`src/rtl/instr_decode_pipe.sv`:
```
// Instruction decode stage for the 8-bit core.
// Registers the fetched byte into ir and decodes it combinationally into
// register enables and mux selects. Adds a valid/stall handshake with fetch
// and a two-byte long jump (prefix + operand) tracked by a two-state FSM.
module instr_decode_pipe #(
    parameter bit         EXT_EN     = 1'b1,
    parameter logic [7:0] EXT_PREFIX = 8'hCF,
    parameter logic [3:0] IDLE_SRC   = 4'd10
) (
    input  logic       clk,
    input  logic       sync_reset,
    input  logic [7:0] next_instr,
    input  logic       instr_valid,
    input  logic       stall,
    output logic       instr_ready,
    output logic [7:0] ir,
    output logic [3:0] ir_nibble,
    output logic       dec_valid,
    output logic       ext_pending,
    output logic       jmp,
    output logic       jmp_nz,
    output logic       jmp_long,
    output logic [7:0] ext_operand,
    output logic       i_sel,
    output logic       x_sel,
    output logic       y_sel,
    output logic [3:0] source_sel,
    output logic [8:0] reg_en
);

    typedef enum logic {S_DECODE, S_OPERAND} state_t;

    state_t     state_q, state_d;
    logic [7:0] ir_q, ir_d;
    logic       dec_valid_q, dec_valid_d;
    logic       active;

    // Destination field to reg_en bit; dest 4 is the output register at bit 8.
    function automatic logic [8:0] dest_bit(input logic [2:0] d);
        case (d)
            3'd4:    dest_bit = 9'h100;
            default: dest_bit = 9'h001 << d;
        endcase
    endfunction

    // The held instruction takes effect only in cycles where it is valid and not stalled.
    assign active      = dec_valid_q && !stall;
    assign instr_ready = !stall;
    assign ir          = ir_q;
    assign ir_nibble   = ir_q[3:0];
    assign dec_valid   = dec_valid_q;

    // Next-state for ir, valid flag and long-jump FSM; stall freezes everything.
    always_comb begin
        ir_d        = ir_q;
        dec_valid_d = dec_valid_q;
        state_d     = state_q;
        if (!stall) begin
            if (instr_valid) begin
                ir_d        = next_instr;
                dec_valid_d = 1'b1;
            end else begin
                dec_valid_d = 1'b0;
            end
        end
        if (active) begin
            if (state_q == S_OPERAND)
                state_d = S_DECODE;
            else if (EXT_EN && ir_q == EXT_PREFIX)
                state_d = S_OPERAND;
        end
    end

    // State registers with synchronous reset.
    always_ff @(posedge clk) begin
        if (sync_reset) begin
            ir_q        <= 8'h00;
            dec_valid_q <= 1'b0;
            state_q     <= S_DECODE;
        end else begin
            ir_q        <= ir_d;
            dec_valid_q <= dec_valid_d;
            state_q     <= state_d;
        end
    end

    // Output decode: reset override, then quiet defaults, then FSM/opcode decode.
    always_comb begin
        logic [2:0] d;
        logic [2:0] s;
        d           = 3'd0;
        s           = ir_q[2:0];
        reg_en      = 9'h000;
        source_sel  = IDLE_SRC;
        jmp         = 1'b0;
        jmp_nz      = 1'b0;
        jmp_long    = 1'b0;
        ext_operand = 8'h00;
        i_sel       = 1'b1;
        x_sel       = 1'b0;
        y_sel       = 1'b0;
        ext_pending = (state_q == S_OPERAND);
        if (sync_reset) begin
            reg_en      = 9'h1FF;
            i_sel       = 1'b0;
            ext_pending = 1'b0;
        end else if (active) begin
            if (state_q == S_OPERAND) begin
                // Operand byte of a long jump: only the jump target is driven.
                jmp_long    = 1'b1;
                ext_operand = ir_q;
            end else if (EXT_EN && ir_q == EXT_PREFIX) begin
                // Prefix cycle stays quiet; the FSM arms for the operand.
            end else if (!ir_q[7]) begin
                // Load immediate nibble.
                d          = ir_q[6:4];
                reg_en     = dest_bit(d);
                source_sel = 4'd8;
                if (d == 3'd6) i_sel = 1'b0;
                if (d == 3'd7) reg_en[6] = 1'b1;
            end else if (!ir_q[6]) begin
                // Register move; s==d selects a special bus source.
                d      = ir_q[5:3];
                reg_en = dest_bit(d);
                if (s != d)         source_sel = {1'b0, s};
                else if (s == 3'd4) source_sel = 4'd4;
                else                source_sel = 4'd9;
                if (d == 3'd6) i_sel = 1'b0;
                if (d == 3'd7 || s == 3'd7) reg_en[6] = 1'b1;
            end else if (!ir_q[5]) begin
                // ALU op writes r.
                reg_en[4]  = 1'b1;
                x_sel      = ir_q[4];
                y_sel      = ir_q[3];
                source_sel = {1'b0, s};
            end else begin
                jmp        = !ir_q[4];
                jmp_nz     = ir_q[4];
                source_sel = {1'b0, s};
            end
        end
    end

endmodule
```
`config.mk`:
```
export PLATFORM = asap7
export DESIGN_NAME = instr_decode_pipe
export DESIGN_NICKNAME = d
export VERILOG_FILES = /design/src/rtl/instr_decode_pipe.sv
export SDC_FILE = /design/constraint.sdc
export NUM_CORES = 1
export LEC_CHECK = 0
export BUFFER_PORTS_ARGS = -buffer_cell BUFx4_ASAP7_75t_R
export CORE_MARGIN = 1
export CORE_UTILIZATION = 45
export CORNER = BC
export DETAILED_ROUTE_END_ITERATION = 8
export PLACE_DENSITY = 0.74
export SLEW_MARGIN = 10
export SYNTH_ARGS = -nofsm -noshare
export SYNTH_HDL_FRONTEND = slang
export SYNTH_SLANG_ARGS = --single-unit
```
`constraint.sdc`:
```
# times in ps, capacitances in fF
create_clock -name clk -period 400 [get_ports clk]
set_input_delay 0 -clock clk [delete_from_list [all_inputs] [get_ports clk]]
set_output_delay 0 -clock clk [all_outputs]
set_load 5 [all_outputs]
```
==> flow_metrics.env <==
export IMPL_power_internal_mw=0.08281
export IMPL_worstSetupPathType="flop to primary output"
export IMPL_diodes=0
export IMPL_yosys_area_top_type_share_pct=21.01
export IMPL_ys_top_cells_by_area="DFFHQNx1 21%, AO21x1 13%, OA211x2 10%"
export IMPL_dp_hpwl_um=298.2
export IMPL_cts_root_buf="BUFx2"
export IMPL_cp_slowest_cell="DFFHQNx1"
export IMPL_synthXorXnorAreaFrac_pct=2.311
export IMPL_power_frac_seq_pct=35.6
export IMPL_synth_cells=132
export IMPL_area_growth_syn_to_layout_pct=48.01
export IMPL_cts_buffer_depth=2
export IMPL_synth_cell_type_count=25
export IMPL_synthAdderAreaFrac_pct=0
export IMPL_grt_overflow_total=0
export IMPL_port_buffers=53
export IMPL_p_sw_share_pct=35.16
export IMPL_yosysTopAreaCell="DFFHQNx1"
export IMPL_path_clk_slew_ps=15
export IMPL_layout_common_cells="53 x BUFx4, 21 x AO21x1, 14 x AND3x1, 14 x BUFx2"
export IMPL_drt_total_wl_um=387
export IMPL_drive_gt1_share_pct=56.45
export IMPL_synthFlopType="DFFHQNx1"
export IMPL_core_um2=29.74
export IMPL_wire_per_inst_um=1.712
export IMPL_async_flop_share_pct=0
export IMPL_hold_viol_final=0
export IMPL_drt_pre_antenna_iters=3
export IMPL_nets=199
export IMPL_stdcell_count=226
export IMPL_status="finished, final reports clean"
export IMPL_insertion_delay_ps=30
export IMPL_slowest_delay_ps=53
export IMPL_syn_nets=144
export IMPL_place_congestion=0.5260
export IMPL_tns_ps=0
export IMPL_skew_ps=1.426
export IMPL_routed_wl_m3_um=181
export IMPL_cts_buffers=3
export IMPL_drc=0
export IMPL_cts_tree="built"
export IMPL_grt_pass1_vias=1366
export IMPL_period_share_pct=60.22
export IMPL_drtIter0Drc=51
export IMPL_groute_usage_overall_pct=8.448
export IMPL_worst_setup_path_start_kind="flop"
export IMPL_ir_drop_uv=3087
export IMPL_synth_area_per_cell_um2=0.1052
export IMPL_final_setup_viol_count=0
export IMPL_initial_utilization_pct=46.67
export IMPL_ios=54
export IMPL_power_switching_mw=0.04490
export IMPL_routed_wl_m4_um=52
export IMPL_ys_warn_count=1
export IMPL_slew_viol_final=0
export IMPL_ant_nets=0
export IMPL_dp_cells=211
export IMPL_vias=1421
export IMPL_fp_dieW_um=7.553
export IMPL_worstMarginPinSlew_ps=76.15
export IMPL_cts_max_level=1
export IMPL_power_frac_comb_pct=40.7
export IMPL_rsz0062_at_grt="no"
export IMPL_final_common_cell="BUFx4"
export IMPL_cp_arrival_ps=241
export IMPL_worstPathMaxFanout=11
export IMPL_die_area_um2=57.05
export IMPL_clkPwrFrac_pct=23.8
export IMPL_viasPerCell=6.288
export IMPL_timing_fmax_mhz=4151
export IMPL_crit_required_ps=400
export IMPL_fill_cells=180
export IMPL_grt_first_pass_wirelength_um=634
export IMPL_hold_path_class="input pin to flop"
export IMPL_synth_compound_area_share_pct=30.78
export IMPL_clkSinkCount=10
export IMPL_min_period_ps=240.9
export IMPL_synthSimpleGateAreaFrac_pct=34.14
export IMPL_path_cells="INVx1 > OR5x1 > AND3x2 > OA211x2 > BUFx4"
export IMPL_dieHeight_um=7.553
export IMPL_drt_m2_wl_um=137
export IMPL_max_cap_violations=0
export IMPL_ys_seq_area_share_pct=21.01
export IMPL_synth_comb_area_leader="simple AND/OR/NAND/NOR gates"
export IMPL_setup_worst_path_end_class="primary output"
export IMPL_power_per_cell_area_nw_per_um2=6218
export IMPL_num_rows=20
export IMPL_synth_seq_cells=10
export IMPL_power_mw=0.1277
export IMPL_p_leak_nw=13.69
export IMPL_grt_start_max_net_pins=15
export IMPL_synth_cell_area_um2=13.88
export IMPL_relSlewSlack_pct=76.20
timing repair:
item                                   CTS  global route
endpoints found under the hold margin   10             0
resized for setup                        0             0
setup buffers                            0             0
hold buffers                            11             0
cell usage after synthesis, types with 2 or more instances:
master / number
AND2x2: 10
AND3x1: 14
AND4x1: 4
AND4x2: 2
AO21x1: 21
AOI21x1: 2
BUFx2: 12
BUFx3: 2
DFFHQNx1: 10
INVx1: 12
NAND2x1: 4
NOR2x1: 8
OA211x2: 12
OA21x2: 5
OR2x2: 3
XNOR2x2: 2
cell type report:
cell class / count / area (µm²) / area share (%)
multi-input cells: 95 / 9.331 / 45.42
repair buffers: 64 / 6.211 / 30.23
flip-flops and latches: 10 / 2.916 / 14.19
well taps: 40 / 1.166 / 5.678
inverters: 13 / 0.5832 / 2.839
clock buffers: 4 / 0.3353 / 1.632
kinds of logic after synthesis:
group | after synthesis
AND/OR/NAND/NOR | 51
AO/OA/AOI/OAI | 42
buffers and inverters | 27
flip-flops | 10
XOR/XNOR | 2
worst max-delay path, delay by kind of cell, from the launching register on:
family,cells,cell delay (ps)
AO/OA/AOI/OAI,1,27
buffers and inverters,2,56
flip-flops,1,53
AND/OR/NAND/NOR,2,73
final timing paths:
kind	from	end	slack [ps]	depth (start not counted)
worst max register to register	ir[4]	state_q	200	5
worst min register to register	dec_valid	dec_valid	55	2
worst min-delay path	sync_reset	dec_valid	2	3
worst max-delay path	ir[4]	source_sel[0]	159	5
power groups by stage:
stage / combinational [mW] / clock (mW) / sequential, mW
after CTS: 0.0521 / 0.0304 / 0.0454
after global placement: 0.0497 / 0 / 0.0466
after detailed placement: 0.0498 / 0 / 0.0466
after global routing: 0.0538 / 0.0314 / 0.0457
after floorplan: 0.0387 / 0 / 0.0438
final: 0.0519 / 0.0304 / 0.0454
flip-flops by register name (all words and copies together), names as in the netlist:
name       count
ir             8
dec_valid      1
state_q        1
metrics by stage:
| step | cell area (µm²) | util (%) | hold slack (ps) | setup slack, ps |
|---|---|---|---|---|
| after global placement | 19.41 | 65.25 | 21.33 | 198.0 |
| after floorplan | 13.88 | - | 6.598 | 225.0 |
| after CTS | 20.54 | 69.07 | 1.845 | 160.4 |
| after global routing | 20.54 | 69.07 | 2.613 | 153.7 |
| after detailed placement | 19.41 | 65.25 | 21.54 | 194.8 |
| final | 20.54 | 69.07 | 2.243 | 159.1 |
per-layer routing:
layer | up-vias | part of all wire, % | GRT usage (%)
M5 | 0 | 3.9 | 3.157
M2 | 719 | 35 | 17.45
M4 | 24 | 13 | 4.817
M1 | 569 | - | -
M6 | 0 | 0 | 0
M7 | - | 0 | 0
M3 | 109 | 47 | 16.07
(Power assumes the default switching activity.)
